`src/rtl/lcd_pkg.sv`:
```
// lcd_pkg: shared LCD line constants, scheduler state type and a character helper.
// Contents: LCD_CHARS, LCD_LINE_W, ASCII_SPACE, lcd_state_e {IDLE, GRANT, SHOW},
// line_char(line, n) returning character n (1 = leftmost) of a 128-bit line.
package lcd_pkg;
  localparam int LCD_CHARS = 16;
  localparam int LCD_LINE_W = LCD_CHARS * 8;
  localparam logic [7:0] ASCII_SPACE = 8'h20;
  typedef enum logic [1:0] {IDLE, GRANT, SHOW} lcd_state_e;
  function automatic logic [7:0] line_char(input logic [LCD_LINE_W-1:0] line, input int n);
    return line[(LCD_CHARS - n) * 8 +: 8];
  endfunction
endpackage

```
`src/rtl/lcd_rr_arbiter.sv`:
```
// lcd_rr_arbiter: combinational rotate-priority pick starting at ptr.
// Ports: req (level requests), ptr (first index checked), winner (picked index),
// any_req (at least one request asserted).
module lcd_rr_arbiter #(
  parameter int NUM_REQ = 3
) (
  input  logic [NUM_REQ-1:0] req,
  input  logic [2:0]         ptr,
  output logic [2:0]         winner,
  output logic               any_req
);
  localparam int IW = (NUM_REQ > 1) ? $clog2(NUM_REQ) : 1;
  logic [IW-1:0] idx;
  // Scan from the farthest offset down so the nearest asserted index after ptr wins.
  always_comb begin
    winner = '0;
    idx = '0;
    for (int k = NUM_REQ - 1; k >= 0; k--) begin
      idx = IW'((int'(ptr) + k) % NUM_REQ);
      if (req[idx]) winner = 3'(idx);
    end
  end
  assign any_req = |req;
endmodule

```
`src/rtl/lcd_page_scheduler.sv`:
```
// lcd_page_scheduler: round-robin owner of the LCD line-2 buffer with a minimum frame dwell.
// Ports: CLK, RESETN (sync, active low), REQ/REQ_DATA (per-requester request and 16-char text),
// FRAME_DONE (end of LCD refresh frame), GNT (one-cycle one-hot grant), LINE_DATA (held text),
// OWNER (requester shown), PAGE_VALID (a page was captured), BUSY (GRANT or SHOW).
// Optional macro LCD_PRIO_EN: requester 0 wins arbitration and aborts a dwell owned by others.
module lcd_page_scheduler
  import lcd_pkg::*;
#(
  parameter int NUM_REQ      = 3,
  parameter int DWELL_FRAMES = 2,
  parameter int CHARS        = 16
) (
  input  logic                          CLK,
  input  logic                          RESETN,
  input  logic [NUM_REQ-1:0]            REQ,
  input  logic [NUM_REQ*LCD_LINE_W-1:0] REQ_DATA,
  input  logic                          FRAME_DONE,
  output logic [NUM_REQ-1:0]            GNT,
  output logic [LCD_LINE_W-1:0]         LINE_DATA,
  output logic [2:0]                    OWNER,
  output logic                          PAGE_VALID,
  output logic                          BUSY
);
  if (CHARS != LCD_CHARS) begin : g_chars_check
    $error("lcd_page_scheduler: CHARS must be 16");
  end
  if (NUM_REQ < 2 || NUM_REQ > 8) begin : g_req_check
    $error("lcd_page_scheduler: NUM_REQ must be 2..8");
  end
  lcd_state_e state, state_nx;
  logic [2:0] ptr, win_q, win, pick, nxt_ptr;
  logic [7:0] frames;
  logic any_req, preempt, adv_ptr, dwell_done;
  lcd_rr_arbiter #(.NUM_REQ(NUM_REQ)) u_arb (
    .req(REQ),
    .ptr(ptr),
    .winner(win),
    .any_req(any_req)
  );
`ifdef LCD_PRIO_EN
  assign pick = REQ[0] ? 3'd0 : win;
  assign preempt = (state == SHOW) && REQ[0] && (OWNER != 3'd0);
  // Urgent grants leave the rotation where it was.
  assign adv_ptr = (win_q != 3'd0);
`else
  assign pick = win;
  assign preempt = 1'b0;
  assign adv_ptr = 1'b1;
`endif
  assign nxt_ptr = (win_q == 3'(NUM_REQ - 1)) ? 3'd0 : win_q + 3'd1;
  assign dwell_done = FRAME_DONE && (frames + 8'd1 == 8'(DWELL_FRAMES));
  assign BUSY = (state != IDLE);
  always_comb begin
    state_nx = (state == IDLE) ? (any_req ? GRANT : IDLE)
             : (state == GRANT) ? SHOW
             : preempt ? GRANT
             : dwell_done ? IDLE : SHOW;
    GNT = (state == GRANT) ? NUM_REQ'(1) << win_q : '0;
  end
  always_ff @(posedge CLK) begin
    if (!RESETN) begin
      state      <= IDLE;
      win_q      <= '0;
      ptr        <= '0;
      frames     <= '0;
      LINE_DATA  <= {LCD_CHARS{ASCII_SPACE}};
      OWNER      <= '0;
      PAGE_VALID <= 1'b0;
    end else begin
      state <= state_nx;
      // Entering GRANT from SHOW only happens on an urgent abort, which always serves requester 0.
      if (state_nx == GRANT) win_q <= (state == SHOW) ? 3'd0 : pick;
      if (state == GRANT) begin
        LINE_DATA  <= REQ_DATA[int'(win_q) * LCD_LINE_W +: LCD_LINE_W];
        OWNER      <= win_q;
        PAGE_VALID <= 1'b1;
        frames     <= '0;
        if (adv_ptr) ptr <= nxt_ptr;
      end else if (state == SHOW && FRAME_DONE) begin
        frames <= frames + 8'd1;
      end
    end
  end
endmodule

```
`config.mk`:
```
export PLATFORM = asap7
export DESIGN_NAME = lcd_page_scheduler
export DESIGN_NICKNAME = d
export VERILOG_FILES = /design/src/rtl/lcd_pkg.sv /design/src/rtl/lcd_rr_arbiter.sv /design/src/rtl/lcd_page_scheduler.sv
export SDC_FILE = /design/constraint.sdc
export NUM_CORES = 1
export LEC_CHECK = 0
export BUFFER_PORTS_ARGS = -buffer_cell BUFx2_ASAP7_75t_R
export CAP_MARGIN = 30
export CORE_MARGIN = 1.5
export CORE_UTILIZATION = 25
export CORNER = TC
export CTS_BUF_LIST = BUFx4_ASAP7_75t_R BUFx8_ASAP7_75t_R
export CTS_CLUSTER_SIZE = 40
export DETAILED_ROUTE_END_ITERATION = 7
export SYNTH_ARGS = -nofsm -noshare
export SYNTH_HDL_FRONTEND = slang
export SYNTH_SLANG_ARGS = --single-unit
```
`constraint.sdc`:
```
# times in ps, capacitances in fF
create_clock -name CLK -period 320 [get_ports CLK]
set_clock_uncertainty 15 [all_clocks]
set_input_delay 80 -clock CLK [delete_from_list [all_inputs] [get_ports CLK]]
set_output_delay 80 -clock CLK [all_outputs]
set_load 0.5 [all_outputs]
```
==> results of run 1 <==
[cell families (layout without fill, tap and decap cells)]
group                      count (synthesis)  count (layout)  share of synthesized area, %
and+or+nand+nor                          209             209                          15.6
xor gates and xnor gates                   3               3                         0.405
DFF                                      146             146                          35.8
other                                      1               1                        0.0368
buffers and inverters                    239             740                          11.5
adders and majority gates                  1               1                         0.110
AOI/OAI and AO/OA                        359             359                          36.6
[state kept, by name, indices dropped and copies added, names as in the netlist]
register,count
OWNER,2
ptr,3
win_q,2
PAGE_VALID,1
frames,8
state,2
LINE_DATA,128
[Yosys cell counts, drive strengths merged (2+ instances only)]
library cell  count  area share (%)
AO222            48             7.1
AND2            108             8.0
AO21             73             5.4
NOR2              4            0.29
NAND2             6            0.44
XOR2              2            0.27
INV             143             5.3
BUF              96             6.2
AND5              2            0.20
AOI221            2            0.34
AND3             75             5.5
AOI211            2            0.29
AO22             14             1.5
DFFHQN          146              36
OR3               5            0.37
AND4              4            0.34
AO221            80             9.8
OA211             4            0.39
OA21            133              11
OR4               5            0.43
[layout make-up]
cell class              count  area, um^2
fillers                  2256         306
multi-input cells         572        63.0
repair buffers            565        43.2
flip-flops and latches    146        42.6
inverters                 143        6.30
well taps                 160        4.67
clock buffers              18        3.15
clock inverters            14        1.08
tie cells                   1      0.0437
[where the power goes]
part	switching (mW)	internal (mW)	total [mW]
Combinational	0.271	0.372	0.644
Clock	0.223	0.207	0.430
Sequential	0.0204	0.647	0.668
[layer usage]
metal	vias to the layer above	share of wire [%]
M4	283	16
M1	4414	-
M2	5782	36
M7	-	0
M5	2	8.6
M3	1010	40
M6	0	0
[through the flow]
| step | power [mW] | utilization, % | hold slack [ps] | instance area, um^2 |
|---|---|---|---|---|
| 2_1_floorplan | 1.12 | - | 49.8 | 119 |
| 5_1_grt | 1.81 | 34.9 | 14.1 | 164 |
| 4_1_cts | 1.76 | 34.8 | 14.2 | 163 |
| 3_3_place_gp | 1.32 | 33.6 | 53.0 | 158 |
| 6_report | 1.74 | 34.9 | 21.0 | 164 |
| 3_5_place_dp | 1.32 | 33.6 | 53.3 | 158 |
[worst paths after layout]
kind,from,slack [ps],end
worst max-delay path,state[0]$_SDFF_PN0_,7,LINE_DATA[126]$_SDFFE_PN0P_
worst min-delay path,REQ_DATA[173],21,LINE_DATA[45]$_SDFFE_PN1P_
worst max register to register,state[0]$_SDFF_PN0_,7,LINE_DATA[126]$_SDFFE_PN0P_
worst min register to register,PAGE_VALID$_SDFFE_PN0P_,53,PAGE_VALID$_SDFFE_PN0P_
[worst max-delay path: stages, from the launching register on]
cell,delay (ps)
DFFHQNx2,63
INVx2,16
BUFx3,19
BUFx3,15
NAND2x1,11
BUFx10,34
BUFx3,47
AO222x2,49
AND2x2,20
[timing repair]
action	CTS	global route
setup buffers	10	4
pin swaps	2	2
endpoints found under the setup margin	3	21
gates resized for setup	13	6
hold buffers	0	0
==> summary.txt, run 1 <==
Layout
  • Commonest non-fill, non-tap cells in the layout: BUFx2 (520), DFFHQNx1 (143), INVx1 (141)
  • Post-Layout Cell Count: 1619
  • Synth-to-Final Area Change: 38.1%
  • Proportion of layout cells with a drive suffix above 1: 61.8%
  • Number of nets in the layout: 1836
  • Most common library cell in the layout ignoring fill and taps: BUFx2
  • Antenna diode count: 0

Yosys
  • Unique cell type count in the Yosys netlist: 32
  • Main flop type after synthesis: DFFHQNx1
  • Netlist area before placement: 119 um^2
  • Flip-flop and latch count after synthesis: 146
  • Net count after synthesis: 1348
  • Post-synthesis async set-or-reset flop share: 0%
  • Syn Area/Cell: 0.124 um^2
  • Seq/Total Area, Yosys: 35.8%
  • Post-Syn Instances: 958
  • Synth warn: 1

Timing
  • Slew @ Worst Pin: 254 ps
  • Setup violations, final: 0
  • Max frequency: 3.20 GHz
  • Count of pins over their slew limit: 0
  • Worst setup slack after layout: 7.01 ps
  • Final TNS setup: 0 ps
  • Share of the cycle needed by the critical path after routing: 97.8%
  • Time the final worst path needs with I/O delays and setup: 313 ps
  • Count of final hold-check violations: 0
  • Worst max-slew margin expressed relative to the limit: 20.6%
  • Unrepaired setup endpoints after global routing: yes

Setup path
  • Startpoint types: register
  • Path depth of the worst reg2reg path: 8
  • WP data arrival: 359 ps
  • Type of the setup path with the least slack: reg2reg
  • Required time at the worst-slack endpoint: 366 ps
  • Highest net fanout along the worst path: 63
  • Kind of capture point of the worst setup path: register

Floorplan
  • Number of rows created at floorplan: 80
  • Die footprint: 615 um^2
  • Core outline area: 470 um^2
  • Die span in y: 24.8 um
  • Die extent in x: 24.8 um
  • Initial core utilization: 25.3%
  • Top-level port count: 526

Clock tree
  • Clock tree from TritonCTS: built
  • Register clock-pin slew on the reported worst setup and hold paths: 17 ps
  • Worst-skew pair later-pin latency: 67 ps
  • Number of buffers on the longest clock path: 2
  • Number of buffers added by the clock tree synthesis step: 17
  • Root Buffer Master: BUFx8
  • H-Tree Depth: 4
  • Clock net sink count: 146

Run
  • Total of max-cap violations: 0

Drt
  • M3 Wirelength: 1770 um
  • Total length of routed M4 wires: 710 um
  • Number of vias per cell after detailed routing: 7.10
  • Post-DRT Antenna Nets: 0
  • Via total after detailed routing: 11500
  • Routed wirelength normalized by instance count: 2.77 um
  • Final routed DRC violation total: 0
  • Post-Route WL: 4490 um
  • Post-route M2 wirelength: 1610 um
  • Drt first pass iters: 4
  • First-iteration detailed-routing DRC count: 348

Place
  • Pre-CTS setup slack: 19.5 ps
  • HPWL after detailed placement: 3410 um
  • Placed insts: 1574
  • Count of input and output buffers: 524
  • Global placement routability congestion: 0.559

Global route
  • Overall fraction of global-route tracks in use: 8.47%
  • M2 Track Usage GR: 17.5%
  • Global routing M4 resource utilization: 6.27%
  • Via count of the first global-routing pass: 10700
  • Sum of overflow across all layers after global routing: 0
  • Global-route wire length before repair: 6420 um
  • Maximum number of pins on one net before global-route repair: 128
  • Most used routing layer in global routing: M2
  • Fraction of M3 tracks used by global routing: 14.0%

Run status
  • Result of the run: finished, final reports clean

Pwr
  • Maximum ir drop on the vdd rail: 0.00532 V
  • Leakage Power: 152 nW
  • Power per cell area: 10600 nW/um^2

Min path
  • Worst Hold Class: in2reg
  • Depth of the worst hold-timing path: 2
(Power assumes the default switching activity.)
==> inputs of run 2 (changes only) <==
--- a/config.mk
+++ b/config.mk
@@ -5,6 +5,7 @@
 export SDC_FILE = /design/constraint.sdc
 export NUM_CORES = 1
 export LEC_CHECK = 0
+export ABC_AREA = 1
 export BUFFER_PORTS_ARGS = -buffer_cell BUFx2_ASAP7_75t_R
 export CAP_MARGIN = 30
 export CORE_MARGIN = 1.5
==> run 2 against run 1 <==
Net effect:
- the run now ends with setup timing unresolved
- via count is 7.1% higher
- global-route usage is 0.65 points higher
- sequential cell count stayed put
- register-to-register slack worse by 16 ps
- clock power is 4.7% higher
- routed wire length is 12% higher
- cell count is 2.0% higher
- utilization is 0.54 points lower
- die area is 3.8% higher
- synthesized area is 4.3% higher
==> summary.txt, run 2 <==
Floorplan
  • Die footprint: 638 um^2 (+3.8%)
  • Core outline area: 493 um^2 (+4.8%)
  • Die span in y: 25.3 um (+1.9%)
  • Top-level port count: 526 (unchanged)
  • Die extent in x: 25.3 um (+1.9%)
  • Number of rows created at floorplan: 82 (+2.5%)
  • Initial core utilization: 25.2% (-0.11 points)

Layout
  • Utilization after layout: 34.4% (-0.54 points)
  • Largest register FFs: 128 (unchanged)
  • Proportion of layout cells with a drive suffix above 1: 67.7% (+6.0 points)
  • Synth-to-Final Area Change: 36.6%
  • Commonest non-fill, non-tap cells in the layout: BUFx2 (521), OA21x2 (261), INVx1 (149)
  • Number of nets in the layout: 1865 (+1.6%)
  • Area of the multi-input gates: 66.5 um^2 (+5.6%)
  • Largest registers ranked by flip-flop count: LINE_DATA (128), frames (8), ptr (3)
  • Filler cell count: 2352 (+4.3%)
  • Most common library cell in the layout ignoring fill and taps: BUFx2
  • Antenna diode count: 0 (unchanged)
  • Post-Layout Cell Count: 1652 (+2.0%)
  • Top register by number of flip-flops: LINE_DATA
  • Area used by sequential logic in the layout: 42.6 um^2 (unchanged)
  • Summed area of non-filler cells in the final layout: 169 um^2 (+3.2%)

Pwr
  • Tot Pwr: 1.79 mW (+3.0%)
  • Maximum ir drop on the vdd rail: 0.00326 V (-39%)
  • Leakage Power: 168 nW (+10%)
  • Power per cell area: 10600 nW/um^2 (-0.17%)

Drt
  • Via total after detailed routing: 12300 (+7.1%)
  • Number of vias per cell after detailed routing: 7.45 (+5.0%)
  • M3 Wirelength: 2020 um (+14%)
  • Post-route M2 wirelength: 1710 um (+6.2%)
  • Routed wirelength normalized by instance count: 3.04 um (+9.8%)
  • Drt first pass iters: 4 (unchanged)
  • Post-DRT Antenna Nets: 0 (unchanged)
  • Total length of routed M4 wires: 596 um (-16%)
  • Post-Route WL: 5030 um (+12%)
  • Final routed DRC violation total: 0 (unchanged)
  • First-iteration detailed-routing DRC count: 297 (-15%)

Yosys
  • Dominant combinational cell family by area after synthesis: compound AO/OA/AOI/OAI gates
  • Leading cell type by number of instances after synthesis: OA21x2
  • Top cells by count, synth: OA21x2 (261), INVx1 (151), DFFHQNx1 (146)
  • Synth warn: 1 (unchanged)
  • Main flop type after synthesis: DFFHQNx1
  • Post-synthesis adder-cell area fraction: 0% (-0.11 points)
  • Seq/Total Area, Yosys: 34.3% (-1.5 points)
  • Post-Syn Instances: 997 (+4.1%)
  • Post-synthesis share of cell area spent on xor and xnor gates: 0.129% (-0.28 points)
  • Net count after synthesis: 1387 (+2.9%)
  • Netlist area before placement: 124 um^2 (+4.3%)
  • Dominant cell type by area after synthesis: DFFHQNx1
  • Leading cell types by total area after synthesis: DFFHQNx1 (34%), OA21x2 (21%), AO22x1 (12%)
  • Flip-flop and latch count after synthesis: 146 (unchanged)
  • Unique cell type count in the Yosys netlist: 27 (-16%)
  • Syn Area/Cell: 0.124 um^2 (+0.25%)
  • Post-synthesis async set-or-reset flop share: 0% (unchanged)
  • Share of the synthesized area in the top cell type: 34.3% (-1.5 points)
  • Compound-Gate Fraction of Synth Area: 49.4% (+13 points)
  • Simple-gate area share of the yosys netlist: 3.86% (-12 points)

Setup path
  • Reg2reg start: win_q[0]$_SDFFE_PN0P_
  • End of the worst register-to-register path: LINE_DATA[1]$_SDFFE_PN0P_
  • WP data arrival: 238 ps (-121 ps)
  • Path depth of the worst reg2reg path: 7 (-1)
  • Type of the setup path with the least slack: reg2out
  • R2R setup slack: -9 ps (-16 ps)
  • Startpoint types: register
  • Required time at the worst-slack endpoint: 225 ps (-141 ps)
  • Kind of capture point of the worst setup path: output port
  • Highest net fanout along the worst path: 3 (-95%)

Timing
  • Count of final hold-check violations: 0 (unchanged)
  • Setup violations, final: 25 (+25)
  • Time the final worst path needs with I/O delays and setup: 333 ps (+20.2 ps)
  • Max frequency: 3.00 GHz (-6.1%)
  • Unrepaired setup endpoints after global routing: yes
  • Slew @ Worst Pin: 189 ps (-64.7 ps)
  • Count of pins over their slew limit: 0 (unchanged)
  • Worst setup slack after layout: -13.2 ps (-20.2 ps)
  • Final TNS setup: -150 ps (-150 ps)
  • Share of the cycle needed by the critical path after routing: 104% (+6.3 points)
  • Worst max-slew margin expressed relative to the limit: 40.8% (+20 points)

Place
  • Count of input and output buffers: 524 (unchanged)
  • Global placement routability congestion: 0.590 (+5.6%)
  • Placement Cell Area: 162 um^2 (+2.7%)
  • HPWL after detailed placement: 3670 um (+7.6%)
  • Placed insts: 1603 (+1.8%)

Clock tree
  • Clock tree from TritonCTS: built
  • Total of hold buffers inserted after clock tree synthesis: 0 (unchanged)
  • H-Tree Depth: 4 (unchanged)
  • Number of buffers added by the clock tree synthesis step: 17 (unchanged)
  • Clock net sink count: 146 (unchanged)
  • Root Buffer Master: BUFx8
  • Worst-skew pair later-pin latency: 73 ps (+6 ps)
  • Number of buffers on the longest clock path: 2 (unchanged)
  • Register clock-pin slew on the reported worst setup and hold paths: 19 ps (about the same)

Min path
  • Depth of the worst hold-timing path: 2 (unchanged)
  • Origin of the worst min-delay path: REQ_DATA[285]
  • Hold Path End: LINE_DATA[29]$_SDFFE_PN1P_
  • Worst Hold Class: in2reg

Global route
  • Overall fraction of global-route tracks in use: 9.13% (+0.65 points)
  • Via count of the first global-routing pass: 11300 (+5.9%)
  • Global-route wire length before repair: 7070 um (+10%)
  • Maximum number of pins on one net before global-route repair: 120 (-6.3%)
  • Sum of overflow across all layers after global routing: 0 (unchanged)

Run
  • Total of max-cap violations: 0 (unchanged)

Run status
  • Violated checks: setup timing
  • Result of the run: finished with violations
## run 2: worst max-delay path: stages (launching register included)
cell and delay (ps):
DFFHQNx3 74, BUFx6f 24, BUFx3 18, AND3x4 30
BUFx6f 18
## run 2: what timing repair did
action,4_1_cts,5_1_grt
pin swaps,2,26
hold endpoints to repair,0,0
cloned,2,1
setup buffers,11,3
endpoints found under the setup margin,3,78
resized for setup,14,24
## run 2: per-stage QoR
stage	hold slack (ps)	worst slack (ps)
final	17.5	-13.2
after floorplan	48.7	39.1
after global routing	11.1	-23.3
after detailed placement	52.0	28.1
after CTS	15.9	-16.0
after global placement	51.5	31.1
## run 2: cell families after synthesis
family	count (synthesis)
AND/OR/NAND/NOR	49
XOR/XNOR	1
flip-flops	146
buffers and inverters	256
AO/OA/AOI/OAI	544
other	1
## run 2: power breakdown
| group | internal, mW | switching (mW) | leakage (nW) |
|---|---|---|---|
| combinational | 0.397 | 0.289 | 130 |
| sequential | 0.638 | 0.0187 | 32.6 |
| clock | 0.218 | 0.232 | 5.71 |
| total | 1.25 | 0.540 | 168 |
## run 2: worst max-delay path by stage
stage / from / endpoint / slack, ps / cells after the start
floorplan: state[1]$_SDFF_PN0_ / GNT[1] / 39 / 5
global placement: win_q[1]$_SDFFE_PN0P_ / GNT[1] / 31 / 3
detailed placement: state[1]$_SDFF_PN0_ / LINE_DATA[124]$_SDFFE_PN0P_ / 28 / 6
CTS: win_q[1]$_SDFFE_PN0P_ / GNT[2] / -16 / 4
global route: win_q[0]$_SDFFE_PN0P_ / GNT[1] / -23 / 4
finish: win_q[0]$_SDFFE_PN0P_ / GNT[2] / -13 / 4
## run 2: routing by layer
layer | part of all wire [%] | vias to the layer above | track usage, %
M7 | 0 | - | 0
M2 | 34 | 6281 | 18.2
M5 | 14 | 2 | 7.81
M3 | 40 | 1066 | 15.2
M4 | 12 | 435 | 4.50
M6 | 0 | 0 | 0
M1 | - | 4525 | -
## run 2: final cells by class
type                    count  share of cell area (%)
tie cells                   1                  0.0258
clock inverters            12                   0.603
flip-flops and latches    146                    25.2
repair inverters            1                  0.0517
clock buffers              20                    1.98
well taps                 164                    2.82
repair buffers            561                    26.0
inverters                 153                    4.06
multi-input cells         594                    39.3
==> inputs of run 3 (changes only) <==
--- a/config.mk
+++ b/config.mk
@@ -5,7 +5,6 @@
 export SDC_FILE = /design/constraint.sdc
 export NUM_CORES = 1
 export LEC_CHECK = 0
-export ABC_AREA = 1
 export BUFFER_PORTS_ARGS = -buffer_cell BUFx2_ASAP7_75t_R
 export CAP_MARGIN = 30
 export CORE_MARGIN = 1.5
@@ -14,6 +13,7 @@
 export CTS_BUF_LIST = BUFx4_ASAP7_75t_R BUFx8_ASAP7_75t_R
 export CTS_CLUSTER_SIZE = 40
 export DETAILED_ROUTE_END_ITERATION = 7
+export REMOVE_ABC_BUFFERS = 1
 export SYNTH_ARGS = -nofsm -noshare
 export SYNTH_HDL_FRONTEND = slang
 export SYNTH_SLANG_ARGS = --single-unit
==> run 3 against run 2 <==
Net effect:
- the run now ends clean
- non-clock buffer count rose by 6
- utilization grew 0.45 points
- total power fell by 3.8%
- clock power down 6.9%
- die area shrank 3.7%
- sequential power is 2% higher
- hold slack gained 5.1 ps
- clock-buffer cell count stayed put
- worst setup slack improved by 22 ps
==> summary.txt, run 3 (same netlist as run 1, synthesis figures left out) <==
Run status
  • Result of the run: finished, final reports clean

Clock tree
  • Root Buffer Master: BUFx8
  • Number of buffers added by the clock tree synthesis step: 17 (unchanged)
  • H-Tree Depth: 4 (unchanged)
  • Number of buffers on the longest clock path: 2 (unchanged)
  • Worst-skew pair later-pin latency: 67 ps (-6 ps)
  • Register clock-pin slew on the reported worst setup and hold paths: 17 ps (-2 ps)
  • Clock net sink count: 146 (unchanged)
  • Clock tree from TritonCTS: built

Drt
  • Via total after detailed routing: 11500 (-6.4%)
  • Post-DRT Antenna Nets: 0 (unchanged)
  • Number of vias per cell after detailed routing: 7.11 (-4.5%)
  • First-iteration detailed-routing DRC count: 318 (+7.1%)
  • Post-Route WL: 4400 um (-12%)
  • Drt first pass iters: 4 (unchanged)
  • Routed wirelength normalized by instance count: 2.72 um (-11%)
  • Final routed DRC violation total: 0 (unchanged)

Timing
  • Max frequency: 3.21 GHz (+7.0%)
  • Count of pins over their slew limit: 0 (unchanged)
  • Share of the cycle needed by the critical path after routing: 97.3% (-6.8 points)
  • Slew @ Worst Pin: 156 ps (-33.1 ps)
  • Unrepaired setup endpoints after global routing: yes
  • Worst max-slew margin expressed relative to the limit: 51.1% (+10 points)
  • Time the final worst path needs with I/O delays and setup: 311 ps (-21.8 ps)
  • Count of final hold-check violations: 0 (unchanged)
  • Setup violations, final: 0 (-100%)
  • Final TNS setup: 0 ps (+150 ps)

Setup path
  • Reg2reg start: win_q[0]$_SDFFE_PN0P_
  • End of the worst register-to-register path: LINE_DATA[95]$_SDFFE_PN0P_
  • R2R setup slack: 15 ps (+24 ps)
  • WP data arrival: 216 ps (-22 ps)
  • Kind of capture point of the worst setup path: output port
  • Startpoint types: register
  • Path depth of the worst reg2reg path: 8 (+1)
  • Required time at the worst-slack endpoint: 225 ps (about the same)
  • Type of the setup path with the least slack: reg2out
  • Highest net fanout along the worst path: 4 (+1)

Place
  • Global placement routability congestion: 0.576 (-2.3%)
  • HPWL after detailed placement: 3410 um (-7.3%)
  • Count of input and output buffers: 524 (unchanged)
  • Placed insts: 1578 (-1.6%)

Floorplan
  • Initial core utilization: 25.3% (+0.11 points)
  • Die span in y: 24.8 um (-1.9%)
  • Die footprint: 615 um^2 (-3.7%)
  • Top-level port count: 526 (unchanged)
  • Die extent in x: 24.8 um (-1.9%)
  • Number of rows created at floorplan: 80 (-2.4%)
  • Core outline area: 470 um^2 (-4.6%)

Min path
  • Origin of the worst min-delay path: REQ_DATA[173]
  • Hold Path End: LINE_DATA[45]$_SDFFE_PN1P_
  • Depth of the worst hold-timing path: 2 (unchanged)
  • Worst Hold Class: in2reg

Pwr
  • Clock Power Share: 24.3% (-0.8 points)
  • Leakage Power: 151 nW (-10%)
  • Maximum ir drop on the vdd rail: 0.00522 V (+60%)
  • Switching Share: 29.1% (-0.97 points)
  • Share of total power in combinational logic: 37.0% (-1.3 points)
  • Sequential group share of total power: 38.7% (+2.1 points)
  • Cell-internal power: 1.22 mW (-2.5%)
  • Power dissipated by switching net loads: 0.502 mW (-6.9%)
  • Power per cell area: 10500 nW/um^2 (-0.52%)

Layout
  • Commonest non-fill, non-tap cells in the layout: BUFx2 (519), DFFHQNx1 (145), INVx1 (140)
  • Number of nets in the layout: 1838 (-1.4%)
  • Top register by number of flip-flops: LINE_DATA
  • Antenna diode count: 0 (unchanged)
  • Area used by sequential logic in the layout: 42.6 um^2 (about the same)
  • Proportion of layout cells with a drive suffix above 1: 61.8% (-6.0 points)
  • Filler cell count: 2287 (-2.8%)
  • Largest registers ranked by flip-flop count: LINE_DATA (128), frames (8), ptr (3)
  • Most common library cell in the layout ignoring fill and taps: BUFx2
  • Post-Layout Cell Count: 1620 (-1.9%)
  • Synth-to-Final Area Change: 37.8%
  • Area of the multi-input gates: 63.1 um^2 (-5.2%)
  • Largest register FFs: 128 (unchanged)

Global route
  • Sum of overflow across all layers after global routing: 0 (unchanged)
  • Maximum number of pins on one net before global-route repair: 75 (-38%)
  • Overall fraction of global-route tracks in use: 8.36% (-0.77 points)
  • Via count of the first global-routing pass: 10800 (-4.2%)
  • Global-route wire length before repair: 6330 um (-11%)

Run
  • Total of max-cap violations: 0 (unchanged)
run 3: cell types whose count changed in the layout (fill, tap and decap cells not counted), moves of 8 or more:
| cell | change |
|---|---|
| AND2x2 | +95 |
| AND3x1 | +64 |
| AO21x1 | +51 |
| AO221x1 | +64 |
| AO222x2 | +48 |
| AO22x1 | -78 |
| AO22x2 | -22 |
| AOI21x1 | -10 |
| BUFx3 | +13 |
| INVx1 | -9 |
| NOR2x1 | -8 |
| OA211x2 | -109 |
| OA21x2 | -128 |
run 3: what timing repair did:
action,in CTS,in global routing
pin swaps,2,1
gates resized for setup,15,5
setup buffers,10,2
hold buffers,0,0
endpoints found under the setup margin,3,4
hold endpoints to repair,0,0
run 3: worst max-delay path by stage:
stage,from,endpoint,slack [ps],cells after the start
2_1_floorplan,win_q[1]$_SDFFE_PN0P_,GNT[2],-411,3
3_3_place_gp,FRAME_DONE,frames[7]$_SDFFE_PP0P_,17,6
3_5_place_dp,FRAME_DONE,frames[7]$_SDFFE_PP0P_,18,6
4_1_cts,win_q[1]$_SDFFE_PN0P_,GNT[2],0.3,4
5_1_grt,win_q[1]$_SDFFE_PN0P_,GNT[1],-3,3
6_report,win_q[1]$_SDFFE_PN0P_,GNT[2],9,4
run 3: through the flow:
stage          utilization, %  worst slack, ps  area, um^2  power [mW]  hold WS [ps]
5_1_grt                  34.8            -3.34         164        1.79          14.7
6_report                 34.8             8.60         164        1.72          22.6
4_1_cts                  34.8            0.300         163        1.74          13.0
3_3_place_gp             33.6             16.7         158        1.31          53.1
3_5_place_dp             33.6             18.0         158        1.31          53.4
2_1_floorplan               -             -411         111        1.09          50.1
run 3: worst max-delay path: stages (launching register included):
cell	delay, ps
DFFHQNx3	81
INVx3	14
AND2x4	21
AND2x4	18
BUFx6f	15
run 3: power groups by stage:
stage	Combinational, mW	Clock, mW	Sequential, mW
5_1_grt	0.673	0.447	0.670
6_report	0.638	0.419	0.668
2_1_floorplan	0.396	0	0.697
3_3_place_gp	0.626	0	0.687
4_1_cts	0.643	0.430	0.668
3_5_place_dp	0.628	0	0.687
run 3: metal layers:
| layer | part of all wire, % | up-vias | GRT usage, % | wire length (um) |
|---|---|---|---|---|
| M4 | 14 | 329 | 5.97 | 619 |
| M3 | 40 | 917 | 14.2 | 1780 |
| M6 | 0 | 0 | 0 | 0 |
| M7 | 0 | - | 0 | 0 |
| M1 | - | 4417 | - | - |
| M5 | 9.6 | 2 | 4.80 | 424 |
| M2 | 36 | 5859 | 16.7 | 1580 |
run 3: cell type report:
type                       instances  area share, %
sequential                       146           26.0
inverter                         143           3.86
clock inverter                    11          0.481
tie                                1         0.0267
clock buffer                      20           2.00
tap                              160           2.85
timing repair buffer             567           26.2
multi-input combinational        572           38.5
